$ cat src/rtl/uart_tx.sv
// UART transmitter: start bit, NB_DATA data bits LSB first, optional parity, 1 or 2 stop bits.
// Define UART_TX_PARITY_EN to include the parity bit; without it F_TX_PARITY has no effect.
module uart_tx #(
    parameter int         NB_DATA        = 8,
    parameter int         CLK_FREQ       = 100000000,
    parameter int         BAUD_RATE      = 115200,
    parameter logic [1:0] F_TX_PARITY    = 2'b01,
    parameter logic       F_TX_STOP_BITS = 1'b0
) (
    input  logic               clk,
    input  logic               i_rst_n,
    input  logic               i_tx_start,
    input  logic [NB_DATA-1:0] i_tx_data,
    output logic               o_tx,
    output logic               o_tx_busy,
    output logic               o_tx_done
);

    localparam int DIVISOR = CLK_FREQ / BAUD_RATE;
    localparam int CNT_W   = (DIVISOR > 1) ? $clog2(DIVISOR) : 1;
    localparam int IDX_W   = $clog2(NB_DATA);

    localparam logic [CNT_W-1:0] CNT_LAST = CNT_W'(DIVISOR - 1);
    localparam logic [IDX_W-1:0] IDX_LAST = IDX_W'(NB_DATA - 1);

`ifdef UART_TX_PARITY_EN
    localparam logic PARITY_ODD = (F_TX_PARITY == 2'b10);

    typedef enum logic [2:0] {
        IDLE,
        START,
        DATA,
        PARITY,
        STOP
    } state_t;
`else
    typedef enum logic [2:0] {
        IDLE,
        START,
        DATA,
        STOP
    } state_t;
`endif

    state_t             state,     state_next;
    logic [CNT_W-1:0]   baud_cnt,  baud_cnt_next;
    logic [IDX_W-1:0]   bit_idx,   bit_idx_next;
    logic [NB_DATA-1:0] shift_reg, shift_reg_next;
    logic               stop_idx,  stop_idx_next;
    logic               tx_reg,    tx_next;
    logic               busy_reg,  busy_next;
    logic               done_reg,  done_next;
`ifdef UART_TX_PARITY_EN
    logic               parity_reg, parity_next;
`endif

    logic bit_end;

    assign bit_end   = (baud_cnt == CNT_LAST);
    assign o_tx      = tx_reg;
    assign o_tx_busy = busy_reg;
    assign o_tx_done = done_reg;

    always_ff @(posedge clk or negedge i_rst_n) begin
        if (!i_rst_n) begin
            state     <= IDLE;
            baud_cnt  <= '0;
            bit_idx   <= '0;
            shift_reg <= '0;
            stop_idx  <= 1'b0;
            tx_reg    <= 1'b1;
            busy_reg  <= 1'b0;
            done_reg  <= 1'b0;
`ifdef UART_TX_PARITY_EN
            parity_reg <= 1'b0;
`endif
        end else begin
            state     <= state_next;
            baud_cnt  <= baud_cnt_next;
            bit_idx   <= bit_idx_next;
            shift_reg <= shift_reg_next;
            stop_idx  <= stop_idx_next;
            tx_reg    <= tx_next;
            busy_reg  <= busy_next;
            done_reg  <= done_next;
`ifdef UART_TX_PARITY_EN
            parity_reg <= parity_next;
`endif
        end
    end

    // Outputs are computed one cycle ahead so every line transition comes straight from a flop.
    always_comb begin
        state_next     = state;
        baud_cnt_next  = bit_end ? '0 : baud_cnt + CNT_W'(1);
        bit_idx_next   = bit_idx;
        shift_reg_next = shift_reg;
        stop_idx_next  = stop_idx;
        tx_next        = tx_reg;
        busy_next      = busy_reg;
        done_next      = 1'b0;
`ifdef UART_TX_PARITY_EN
        parity_next    = parity_reg;
`endif

        case (state)
            IDLE: begin
                baud_cnt_next = '0;
                tx_next       = 1'b1;
                busy_next     = 1'b0;
                if (i_tx_start) begin
                    state_next     = START;
                    shift_reg_next = i_tx_data;
                    tx_next        = 1'b0;
                    busy_next      = 1'b1;
`ifdef UART_TX_PARITY_EN
                    parity_next    = (^i_tx_data) ^ PARITY_ODD;
`endif
                end
            end

            START: begin
                if (bit_end) begin
                    state_next     = DATA;
                    bit_idx_next   = '0;
                    tx_next        = shift_reg[0];
                    shift_reg_next = shift_reg >> 1;
                end
            end

            // Parity was latched at capture time because the shift register is consumed here.
            DATA: begin
                if (bit_end) begin
                    if (bit_idx == IDX_LAST) begin
`ifdef UART_TX_PARITY_EN
                        state_next    = PARITY;
                        tx_next       = parity_reg;
`else
                        state_next    = STOP;
                        tx_next       = 1'b1;
                        stop_idx_next = 1'b0;
`endif
                    end else begin
                        bit_idx_next   = bit_idx + IDX_W'(1);
                        tx_next        = shift_reg[0];
                        shift_reg_next = shift_reg >> 1;
                    end
                end
            end

`ifdef UART_TX_PARITY_EN
            PARITY: begin
                if (bit_end) begin
                    state_next    = STOP;
                    tx_next       = 1'b1;
                    stop_idx_next = 1'b0;
                end
            end
`endif

            STOP: begin
                tx_next = 1'b1;
                if (bit_end) begin
                    if (stop_idx == F_TX_STOP_BITS) begin
                        state_next = IDLE;
                        busy_next  = 1'b0;
                        done_next  = 1'b1;
                    end else begin
                        stop_idx_next = 1'b1;
                    end
                end
            end

            default: begin
                state_next    = IDLE;
                baud_cnt_next = '0;
                tx_next       = 1'b1;
                busy_next     = 1'b0;
            end
        endcase
    end

endmodule

$ cat config.mk
export PLATFORM = asap7
export DESIGN_NAME = uart_tx
export DESIGN_NICKNAME = d
export VERILOG_FILES = /design/src/rtl/uart_tx.sv
export SDC_FILE = /design/constraint.sdc
export NUM_CORES = 1
export LEC_CHECK = 0
export BUFFER_PORTS_ARGS = -buffer_cell BUFx4_ASAP7_75t_R
export CAP_MARGIN = 20
export CELL_PAD_IN_SITES_DETAIL_PLACEMENT = 2
export CELL_PAD_IN_SITES_GLOBAL_PLACEMENT = 2
export CORE_AREA = 1 1 10.2 10.4
export CORNER = WC
export DETAILED_ROUTE_END_ITERATION = 12
export DIE_AREA = 0 0 11.2 11.4
export PLACE_DENSITY_LB_ADDON = 0.1
export SYNTH_ARGS = -nofsm -noshare
export SYNTH_HDL_FRONTEND = slang
export SYNTH_SLANG_ARGS = --single-unit
$ cat constraint.sdc
# times in ps, capacitances in fF
create_clock -name clk -period 485 [get_ports clk]
set_clock_uncertainty 15 [all_clocks]
set_input_delay 24.25 -clock clk [delete_from_list [all_inputs] [get_ports clk]]
set_output_delay 24.25 -clock clk [all_outputs]
set_load 1 [all_outputs]
==> summary by stage, run 1 <==
Status
The flow ran to the end, and the final reports show no timing, DRC or antenna violations.

Critical path
The worst setup slack for register-to-register paths is 42 ps. The delay contributed by the slowest stage of the critical path is 125 ps. The worst flop-to-flop path endpoint is baud_cnt[9]. The critical path goes through OR5x1 > OR5x2 > XNOR2x2 > AND2x2. Together, buffers and inverters on the worst path number 0.

The slowest stage of the critical path is the DFFASRHQNx1_ASAP7_75t_R cell. The sort of element at the end of the critical path is a flop. The timing endpoint of the critical path is baud_cnt[9]. The critical path crosses 4 cells after its start point. The setup path with the least slack is of type reg2reg. The data arrival time of the critical path is 481 ps. The critical path startpoint category is a flop. Of all nets on the critical path, the largest fanout is 6. The number of cells on the worst reg-to-reg path is 4. The required time at the worst-slack endpoint is 523 ps. In this run the critical register-to-register path is launched from baud_cnt[2]. The gate family responsible for the most delay along the worst path is simple AND/OR/NAND/NOR gates. Tracing the worst setup path back leads to its startpoint at baud_cnt[2].

Min path
The class of the tightest hold or removal check is in2async.

Final layout
The signed area change from the synthesized netlist to the final layout is 16.68%. The layout filler cell count is 479. Summing all flip-flop and latch instances after layout gives 9.856 sq um. The area occupied by multi-input gates is 12.26 sq um.

In the final layout, the share of cells above drive strength 1 is 0.3241. For this run, the post-layout net count is 229. The final antenna diode count is 0. The register with the most flip-flops in the layout has 10 of them. The final non-filler cell area is 28.56 sq um.

Placement
The final RePlAce weighted congestion is 0.5198. Port buffering added 13 buffers. In this run the cell area measured after placement is 28.05 sq um.

The HPWL reported at the end of detailed placement is 391.4 um.

Clock tree
After clock tree synthesis, the clock-pin slew on the worst setup and hold paths is 69 ps. The hold-fix buffer count after cts is 4. The number of gates resized after CTS was 0. In this run the clock root is driven by a BUFx2_ASAP7_75t_R. The clock sink count is 26.

The number of buffers added for setup after CTS is 0. The clock tree from TritonCTS is built. The worst-case clock buffer depth is 2. The insertion delay to the later sink of the worst-skew pair is 76 ps.

The CTS H-tree depth is 1. Clock tree synthesis inserted a total of 3 buffers.

Logic synthesis
After technology mapping, the gate count stands at 177. The biggest area consumer among synthesized cells is DFFASRHQNx1_ASAP7_75t_R. The most instantiated library cell after synthesis is DFFASRHQNx1_ASAP7_75t_R.

The count of warnings emitted by yosys is 1. By count the netlist is led by DFFASRHQNx1_ASAP7_75t_R, NAND2x1_ASAP7_75t_R, AO21x1_ASAP7_75t_R. The proportion of synthesized flip-flops having asynchronous set or reset is 1.000.

The post-synthesis instance area is 24.48 sq um. In the post-synthesis netlist, the biggest area contributors are DFFASRHQNx1_ASAP7_75t_R, NAND2x1_ASAP7_75t_R, AO21x1_ASAP7_75t_R, OA211x2_ASAP7_75t_R, AND3x1_ASAP7_75t_R. For this run, the register share of the synthesized area comes to 0.4026. The number of register bits inferred by synthesis is 26.

Of the post-synthesis cell area, the dominant cell type holds 0.4026. Averaged over all synthesized cells, the footprint is 0.1383 sq um. The netlist uses 32 different library cells. The commonest register cell after synthesis is DFFASRHQNx1_ASAP7_75t_R.

STA
The tightest slew margin relative to the limit is 0.4261. Timing would allow up to 2257 MHz. The final hold violation count was 0. At the pin with the least slew margin, the transition time is 183.7 ps.

The worst path in the final design needs a cycle of 443.0 ps, including I/O delays and setup. The setup total negative slack is 0 ps. The final count of pins violating max slew is 0. Setup repair after global routing left no endpoint under its margin. The number of failing setup endpoints in the final timing report is 0.

Dividing the final minimum period by the clock period gives 0.9135.

Floorplan
The floorplan step defined a die boundary enclosing 127.7 sq um. The chip width is 11.20 um. The I/O pin count is 14. The starting density of the core is 0.2922.

The region available for standard cell placement spans 83.78 sq um. The vertical extent of the die is 11.40 um. The floorplan has 34 rows.

Global routing
The maximum number of pins on one net before global-route repair is 27. The combined global-route utilization of all metal layers is 0.05250. In the global route stage, M3 resource usage came out at 0.1174.

The first global-routing pass estimated 861 um of wire. The number of global-route vias before repair is 1790. The total overflow left after global routing is 0. For this run, global-route usage on M4 was measured as 0.009209. After global routing, the most crowded layer is M3. The M2 capacity usage during global routing is 0.1137.

Power and ir drop
The cell leakage power is 325.8 nW. For this design the ratio of total power to cell area is 1882 mW/mm^2. The maximum ir drop on the vdd rail is 0.0006508 V.

Drt
After detailed routing, the average wire length per cell comes to 1.870 um. The final layout contains routed wiring with a total length of 531 um. The total vias in the final route is 1683. The first-pass iteration count of the detailed router is 3.

In this run, the number of DRC markers left after iteration 0 of detailed routing was 8. The remaining routing DRC violations is 0. The count of nets left with antenna violations once routing finished came out at 0. Using the TritonRoute via totals, the vias-per-cell ratio works out to 5.926.

Run
Max-cap violations in this run came to 0.
metrics by stage:
stage | hold WS (ps) | worst slack, ps | total power [mW] | instances | utilization
after global placement | 35.76 | 55.83 | 0.03442 | 277 | 0.3348
after CTS | 8.613 | 36.07 | 0.05435 | 284 | 0.3409
final | 8.186 | 41.97 | 0.05376 | 284 | 0.3409
after floorplan | -33.59 | 53.17 | 0.03172 | 202 | -
after detailed placement | 36.91 | 49.07 | 0.03446 | 277 | 0.3348
after global routing | 10.49 | 25.57 | 0.05614 | 284 | 0.3409
cell usage in the layout, fill, tap and decap left out, types with 4 or more instances in the layout:
cell	netlist	routed
BUFx4_ASAP7_75t_R	0	13
TIEHIx1_ASAP7_75t_R	1	26
OR4x1_ASAP7_75t_R	4	4
INVx1_ASAP7_75t_R	14	14
AND3x1_ASAP7_75t_R	10	10
OA211x2_ASAP7_75t_R	10	10
OR3x1_ASAP7_75t_R	6	6
BUFx2_ASAP7_75t_R	9	19
NAND2x1_ASAP7_75t_R	24	24
AO21x1_ASAP7_75t_R	16	16
DFFASRHQNx1_ASAP7_75t_R	26	26
AND2x2_ASAP7_75t_R	7	7
OR2x2_ASAP7_75t_R	7	7
OAI21x1_ASAP7_75t_R	4	4
how the worst min path moves through the flow:
stage	startpoint	endpoint	slack, ps	cells past startpoint
2_1_floorplan	i_rst_n	o_tx	-34	0
4_1_cts	i_rst_n	o_tx_done	9	3
3_3_place_gp	i_rst_n	o_tx_done	36	1
6_report	i_rst_n	shift_reg[4]	8	3
5_1_grt	i_rst_n	shift_reg[7]	10	3
3_5_place_dp	i_rst_n	o_tx_done	37	1
worst register-to-register path, delay by kind of cell (launching register included):
family        cells  stage delay (ps)
xor+xnor          1               47
simple gates      3              234
flops             1              125
metal layers:
metal | routed length, um | vias up
M7 | 0 | -
M6 | 0 | 0
M5 | 8 | 0
M4 | 12 | 12
M3 | 290 | 37
M2 | 219 | 977
M1 | - | 657
final cells by class:
| type | instances | area share |
|---|---|---|
| tap | 68 | 0.06942 |
| clock buffer | 3 | 0.007657 |
| sequential | 26 | 0.3451 |
| multi-input combinational | 118 | 0.4293 |
| tie | 26 | 0.03982 |
| inverter | 14 | 0.02144 |
| timing repair buffer | 29 | 0.08729 |
power breakdown:
group | total, mW | switching, mW | internal (mW)
logic | 0.00471 | 0.00261 | 0.00183
clock network | 0.0199 | 0.0148 | 0.00504
registers | 0.0292 | 0 | 0.0291
total | 0.0538 | 0.0174 | 0.0360
cells by family (layout without fill, tap and decap cells):
group	Yosys count	after routing	share of synthesized area
AO/OA/AOI/OAI	40	40	0.1882
XOR/XNOR	5	5	0.03276
buffers and inverters	32	46	0.09470
flip-flops	26	26	0.4026
other	1	26	0.001787
AND/OR/NAND/NOR	73	73	0.2799
Note: power is estimated with default switching activity, not from simulation.
==> run 2: changes to the inputs <==
--- a/config.mk
+++ b/config.mk
@@ -7,7 +7,7 @@
 export LEC_CHECK = 0
 export BUFFER_PORTS_ARGS = -buffer_cell BUFx4_ASAP7_75t_R
 export CAP_MARGIN = 20
-export CELL_PAD_IN_SITES_DETAIL_PLACEMENT = 2
+export CELL_PAD_IN_SITES_DETAIL_PLACEMENT = 1
 export CELL_PAD_IN_SITES_GLOBAL_PLACEMENT = 2
 export CORE_AREA = 1 1 10.2 10.4
 export CORNER = WC
==> summary by stage, run 2 (same netlist as run 1, synthesis figures left out) <==
Drt
The total wirelength of the detailed-routed design is 511 um (was 531 um). The routed length on M4 is 17 um (was 12 um). The post-route antenna net violation count is 0 (unchanged). The detailed-route vias per instance is 5.832 (was 5.926).

The total vias in the final route was 1662 (was 1683). The first-iteration detailed-routing DRC count is 32 (was 8). The mean routed wirelength per cell came to 1.793 um (was 1.870 um). The remaining routing DRC violations is 0 (unchanged). The first-pass iteration count of the detailed router is 3 (unchanged). The sum of routed wire segments on M2 was 205 um (was 219 um). The M3 layer wire length in the routed design came to 277 um (was 290 um).

Clock tree
The CTS H-tree depth is 1 (unchanged). The clock-pin transition on the worst setup and hold timing paths came to 72 ps (was 69 ps). The post-cts sizing count is 0 (unchanged). The clock root buffer is BUFx2_ASAP7_75t_R (unchanged). The insertion delay to the later sink of the worst-skew pair was 77 ps (was 76 ps). The clock sink count came to 26 (unchanged). The TritonCTS buffer count is 3 (unchanged). The worst-case clock buffer depth is 2 (unchanged). The hold-fix buffer count after cts was 4 (unchanged). The number of buffers added for setup after CTS is 0 (unchanged). The clock tree from TritonCTS is built (unchanged).

Final layout
The count of nets after finishing came to 229 (unchanged). The layout filler cell count is 511 (was 479). The signed area change from the synthesized netlist to the final layout is 17.39% (was 16.68%). The fraction of layout cells with a size suffix above 1 is 0.3272 (was 0.3241). The flip-flop count of the largest register, all copies and words added is 10 (unchanged). Most frequent cells in the layout: DFFASRHQNx1_ASAP7_75t_R, TIEHIx1_ASAP7_75t_R, NAND2x1_ASAP7_75t_R (unchanged). The final antenna diode count came to 0 (unchanged).

Floorplan
The chip width is 11.20 um (unchanged). The I/O pin count is 14 (unchanged). The vertical extent of the die came to 11.40 um (unchanged). The floorplan core area came to 83.78 sq um (unchanged).

The total number of placement rows is 34 (unchanged). The floorplan die area is 127.7 sq um (unchanged). The starting density of the core came to 0.2922 (unchanged).

Status
Run status: completed (unchanged).

STA
The transition time of the tightest slew-check pin was 182.2 ps (was 183.7 ps). The setup total negative slack is 0 ps (unchanged). The shortest clock period the worst path allows after layout is 447.1 ps (was 443.0 ps).

The peak clock frequency supported by timing was 2237 MHz (was 2257 MHz). The worst setup margin came to 37.94 ps (was 41.97 ps). The number of failing setup endpoints in the final timing report is 0 (unchanged).

The tightest slew margin relative to the limit is 0.4307 (was 0.4261). The final count of pins violating max slew is 0 (unchanged). Unrepaired setup endpoints after global routing: false (unchanged). The final hold violation count came to 0 (unchanged). The fraction of the cycle the final worst path needs is 0.9218 (was 0.9135).

Power and ir drop
The cell leakage power is 329.1 nW (was 325.8 nW). The power density of the placed cells is 2082 mW/mm^2 (was 1882 mW/mm^2). The maximum ir drop on the vdd rail is 0.0006720 V (was 0.0006508 V).

Placement
The number of buffer cells added on primary ports was 13 (unchanged). The HPWL reported at the end of detailed placement came to 382 um (was 391.4 um). The setup slack at placement came to 49.38 ps (was 49.07 ps). The final RePlAce weighted congestion is 0.5198 (unchanged).

Critical path
The kind of critical path is reg2reg (unchanged). The peak fanout along the critical path is 6 (unchanged). The critical path startpoint category is a flop (unchanged). The required time at the worst-slack endpoint is 523 ps (about the same). The data arrival time of the critical path is 485 ps (was 481 ps). The worst setup path startpoint is baud_cnt[2] (unchanged). The worst flop-to-flop path startpoint is baud_cnt[2] (unchanged). The sort of element at the end of the critical path is a flop (unchanged).

Run
The max capacitance violation total is 0 (unchanged).

Global routing
The number of global-route vias before repair is 1792 (was 1790). The combined global-route utilization of all metal layers was 0.05117 (was 0.05250). The wire length of the first global-routing pass is 852 um (was 861 um).

The sum of overflow across all layers after global routing was 0 (unchanged). The maximum number of pins on one net before global-route repair came to 27 (unchanged).

Min path
The class of the tightest hold or removal check is in2async (unchanged).
## run 2: path summary, 6_finish.rpt
| kind | end | slack, ps | cells after the start |
|---|---|---|---|
| worst max register to register | baud_cnt[9] | 38 | 4 |
| worst min-delay path | o_tx_done | 4 | 3 |
| worst min register to register | baud_cnt[2] | 98 | 2 |
| max in group asynchronous | o_tx | 361 | 3 |
| min in group clk | shift_reg[7] | 18 | 4 |
| worst max-delay path | baud_cnt[9] | 38 | 4 |
## run 2: final cells by class
class	instances	area, sq um	area share
tie cells	26	1.137	0.03957
repair buffers	29	2.493	0.08676
well taps	68	1.983	0.06900
multi-input cells	118	12.26	0.4267
inverters	14	0.6124	0.02131
clock buffers	4	0.3937	0.01370
flip-flops and latches	26	9.856	0.3430
## run 2: power breakdown
group	switching, mW	internal (mW)
combinational	0.00260	0.00183
sequential	0	0.0291
clock	0.0155	0.0105
total	0.0181	0.0414
## run 2: per-layer routing
| metal | vias to the layer above | global-route usage | share of wire |
|---|---|---|---|
| M7 | - | 0 | 0 |
| M2 | 943 | 0.1063 | 0.40 |
| M4 | 17 | 0.008892 | 0.033 |
| M1 | 658 | - | - |
| M3 | 44 | 0.1172 | 0.54 |
| M6 | 0 | 0 | 0 |
| M5 | 0 | 0.01274 | 0.022 |
## run 2: stage by stage
step,cell area (sq um),cells,power (mW),hold WS (ps),util
5_1_grt,28.74,285,0.06271,6.291,0.3430
4_1_cts,28.74,285,0.06068,7.565,0.3430
3_3_place_gp,28.05,277,0.03442,35.76,0.3348
2_1_floorplan,25.57,202,0.03172,-33.59,-
3_5_place_dp,28.05,277,0.03447,36.91,0.3348
6_report,28.74,285,0.05982,4.267,0.3430
## run 2: worst max-delay path, stage by stage (launching register included)
cell,delay (ps)
DFFASRHQNx1_ASAP7_75t_R,127
OR5x1_ASAP7_75t_R,108
OR5x2_ASAP7_75t_R,97
XNOR2x2_ASAP7_75t_R,47
AND2x2_ASAP7_75t_R,28
==> run 3: changes to the inputs <==
--- a/config.mk
+++ b/config.mk
@@ -11,9 +11,10 @@
 export CELL_PAD_IN_SITES_GLOBAL_PLACEMENT = 2
 export CORE_AREA = 1 1 10.2 10.4
 export CORNER = WC
+export CTS_BUF_LIST = BUFx8_ASAP7_75t_R
 export DETAILED_ROUTE_END_ITERATION = 12
 export DIE_AREA = 0 0 11.2 11.4
-export PLACE_DENSITY_LB_ADDON = 0.1
+export PLACE_DENSITY_LB_ADDON = 0.2
 export SYNTH_ARGS = -nofsm -noshare
 export SYNTH_HDL_FRONTEND = slang
 export SYNTH_SLANG_ARGS = --single-unit
==> summary by stage, run 3 (same netlist as run 1, synthesis figures left out) <==
Critical path
The slowest cell on the critical path is DFFASRHQNx1_ASAP7_75t_R (unchanged). The critical path startpoint category is a flop (unchanged). The logic depth of the worst setup path including buffers is 5 (was 4). The worst setup path startpoint was baud_cnt[6] (was baud_cnt[2]).

Cell chain of the critical path: OR4x1 > NOR3x1 > BUFx2 > AO21x1 > OA211x2 (was OR5x1 > OR5x2 > XNOR2x2 > AND2x2). The sort of element at the end of the critical path is a flop (unchanged). The required time at the worst-slack endpoint is 510 ps (was 523 ps). The peak fanout along the critical path was 9 (was 6). The sum of buffers and inverters on the critical path was 1 (was 0).

The worst flop-to-flop path startpoint is baud_cnt[6] (was baud_cnt[2]). The gate family responsible for the most delay along the worst path was simple AND/OR/NAND/NOR gates (unchanged). The depth of the most critical reg-to-reg path is 5 (was 4).

The delay contributed by the slowest stage of the critical path is 116 ps (was 127 ps). The data arrival time of the critical path is 466 ps (was 485 ps). The kind of critical path is reg2reg (unchanged).

Clock tree
The clock root buffer is BUFx8_ASAP7_75t_R (was BUFx2_ASAP7_75t_R). The insertion delay to the later sink of the worst-skew pair is 66 ps (was 77 ps). The CTS H-tree depth is 1 (unchanged). The number of buffers added for setup after CTS is 0 (unchanged). The clock tree from TritonCTS is built (unchanged). The TritonCTS buffer count is 3 (unchanged).

The clock sink count is 26 (unchanged). The clock-pin transition on the worst setup and hold timing paths is 26 ps (was 72 ps). The worst-case clock buffer depth was 2 (unchanged).

STA
The transition time of the tightest slew-check pin is 185.4 ps (was 182.2 ps). The worst setup margin was 43.82 ps (was 37.94 ps). The number of failing setup endpoints in the final timing report was 0 (unchanged). The fraction of the cycle the final worst path needs is 0.9097 (was 0.9218).

Unrepaired setup endpoints after global routing: false (unchanged). The peak clock frequency supported by timing is 2267 MHz (was 2237 MHz). The shortest clock period the worst path allows after layout is 441.2 ps (was 447.1 ps). The setup total negative slack is 0 ps (unchanged). The final hold violation count is 0 (unchanged). The final count of pins violating max slew is 0 (unchanged). The tightest slew margin relative to the limit is 0.4205 (was 0.4307).

Drt
The detailed-route vias per instance is 6.021 (was 5.832). The first-iteration detailed-routing DRC count is 19 (was 32). The total wirelength of the detailed-routed design is 477 um (was 511 um). The total vias in the final route is 1698 (was 1662). The post-route antenna net violation count came to 0 (unchanged). The remaining routing DRC violations is 0 (unchanged). The first-pass iteration count of the detailed router is 3 (unchanged).

The mean routed wirelength per cell is 1.691 um (was 1.793 um).

Placement
The final RePlAce weighted congestion is 0.5155 (was 0.5198). The setup slack at placement is 44.49 ps (was 49.38 ps). The cell count after placement is 277 (unchanged). The number of buffer cells added on primary ports is 13 (unchanged).

The HPWL reported at the end of detailed placement is 355.2 um (was 382 um).

Floorplan
The floorplan die area was 127.7 sq um (unchanged). The I/O pin count came to 14 (unchanged). The total number of placement rows is 34 (unchanged). The starting density of the core is 0.2922 (unchanged).

The vertical extent of the die came to 11.40 um (unchanged). The chip width was 11.20 um (unchanged). The floorplan core area is 83.78 sq um (unchanged).

Power and ir drop
The overall power after layout is 65.68 uW (was 59.82 uW). The cell leakage power was 331.0 nW (was 329.1 nW). The power density of the placed cells is 2287 mW/mm^2 (was 2082 mW/mm^2). The maximum ir drop on the vdd rail is 0.0008562 V (was 0.0006720 V).

Global routing
The sum of overflow across all layers after global routing came to 0 (unchanged). The number of global-route vias before repair is 1693 (was 1792). The M2 capacity usage during global routing is 0.1070 (was 0.1063). The M3 usage is 0.09972 (was 0.1172). The global routing usage on M4 was 0.01080 (was 0.008892). The maximum number of pins on one net before global-route repair came to 27 (unchanged). The wire length of the first global-routing pass is 798 um (was 852 um). The combined global-route utilization of all metal layers was 0.04769 (was 0.05117). The most used routing layer is M2 (was M3).

Min path
The class of the tightest hold or removal check was in2reg (was in2async). In this run the most critical hold path is launched from i_tx_data[7]. The instance count along the most critical hold path is 3.

Final layout
The fraction of layout cells with a size suffix above 1 is 0.3178 (was 0.3272). The signed area change from the synthesized netlist to the final layout is 17.33% (was 17.39%). The layout filler cell count is 507 (was 511). The final cell count without fillers came to 282 (was 285). The flip-flop count of the largest register, all copies and words added was 10 (unchanged). Most frequent cells in the layout: DFFASRHQNx1_ASAP7_75t_R, TIEHIx1_ASAP7_75t_R, NAND2x1_ASAP7_75t_R (unchanged).

The final antenna diode count is 0 (unchanged). The count of nets after finishing is 227 (was 229).

Run
The max capacitance violation total came to 0 (unchanged).

Status
Run status: completed (unchanged).
==> run 3: path summary, 6_finish.rpt <==
check	endpoint	slack, ps
worst max-delay path	shift_reg[2]	44
worst min-delay path	shift_reg[7]	16
max in group asynchronous	o_tx	339
min in group asynchronous	baud_cnt[4]	31
worst max register to register	shift_reg[2]	44
worst min register to register	baud_cnt[2]	98
==> run 3: power breakdown <==
| group | internal [mW] | switching, mW |
|---|---|---|
| clock | 0.0166 | 0.0152 |
| sequential | 0.0294 | 0 |
| combinational | 0.00166 | 0.00255 |
| total | 0.0476 | 0.0177 |
==> run 3: per-stage QoR <==
step / instance area [sq um] / hold WS [ps] / utilization
floorplan: 25.57 / -33.59 / -
global placement: 28.05 / 36.07 / 0.3348
detailed placement: 28.05 / 37.49 / 0.3348
CTS: 28.72 / 15.29 / 0.3428
global route: 28.72 / 14.96 / 0.3428
finish: 28.72 / 15.84 / 0.3428
==> run 3: repair_timing <==
item / 4_1_cts / 5_1_grt
endpoints found under the hold margin: 26 / 0
resized for setup: 0 / 0
setup endpoints to repair: 0 / 0
hold buffers: 2 / 0
==> run 3: final cells by class <==
class,instances,area [sq um],share of cell area
Clock buffer,3,0.5249,0.01827
Inverter,14,0.6124,0.02132
Multi-Input combinational cell,118,12.26,0.4269
Sequential cell,26,9.856,0.3431
Tap cell,68,1.983,0.06904
Tie cell,26,1.137,0.03959
Timing Repair Buffer,27,2.347,0.08173
==> run 3: worst register-to-register path, stage by stage, from the launching register on <==
cell and delay [ps]:
DFFASRHQNx1_ASAP7_75t_R 116, OR4x1_ASAP7_75t_R 77, NOR3x1_ASAP7_75t_R 62, BUFx2_ASAP7_75t_R 70, AO21x1_ASAP7_75t_R 35, OA211x2_ASAP7_75t_R 40
==> run 3: layer usage <==
layer / wire, um / vias up
M1: - / 653
M2: 197 / 982
M3: 248 / 50
M4: 19 / 13
M5: 12 / 0
M6: 0 / 0
M7: 0 / -
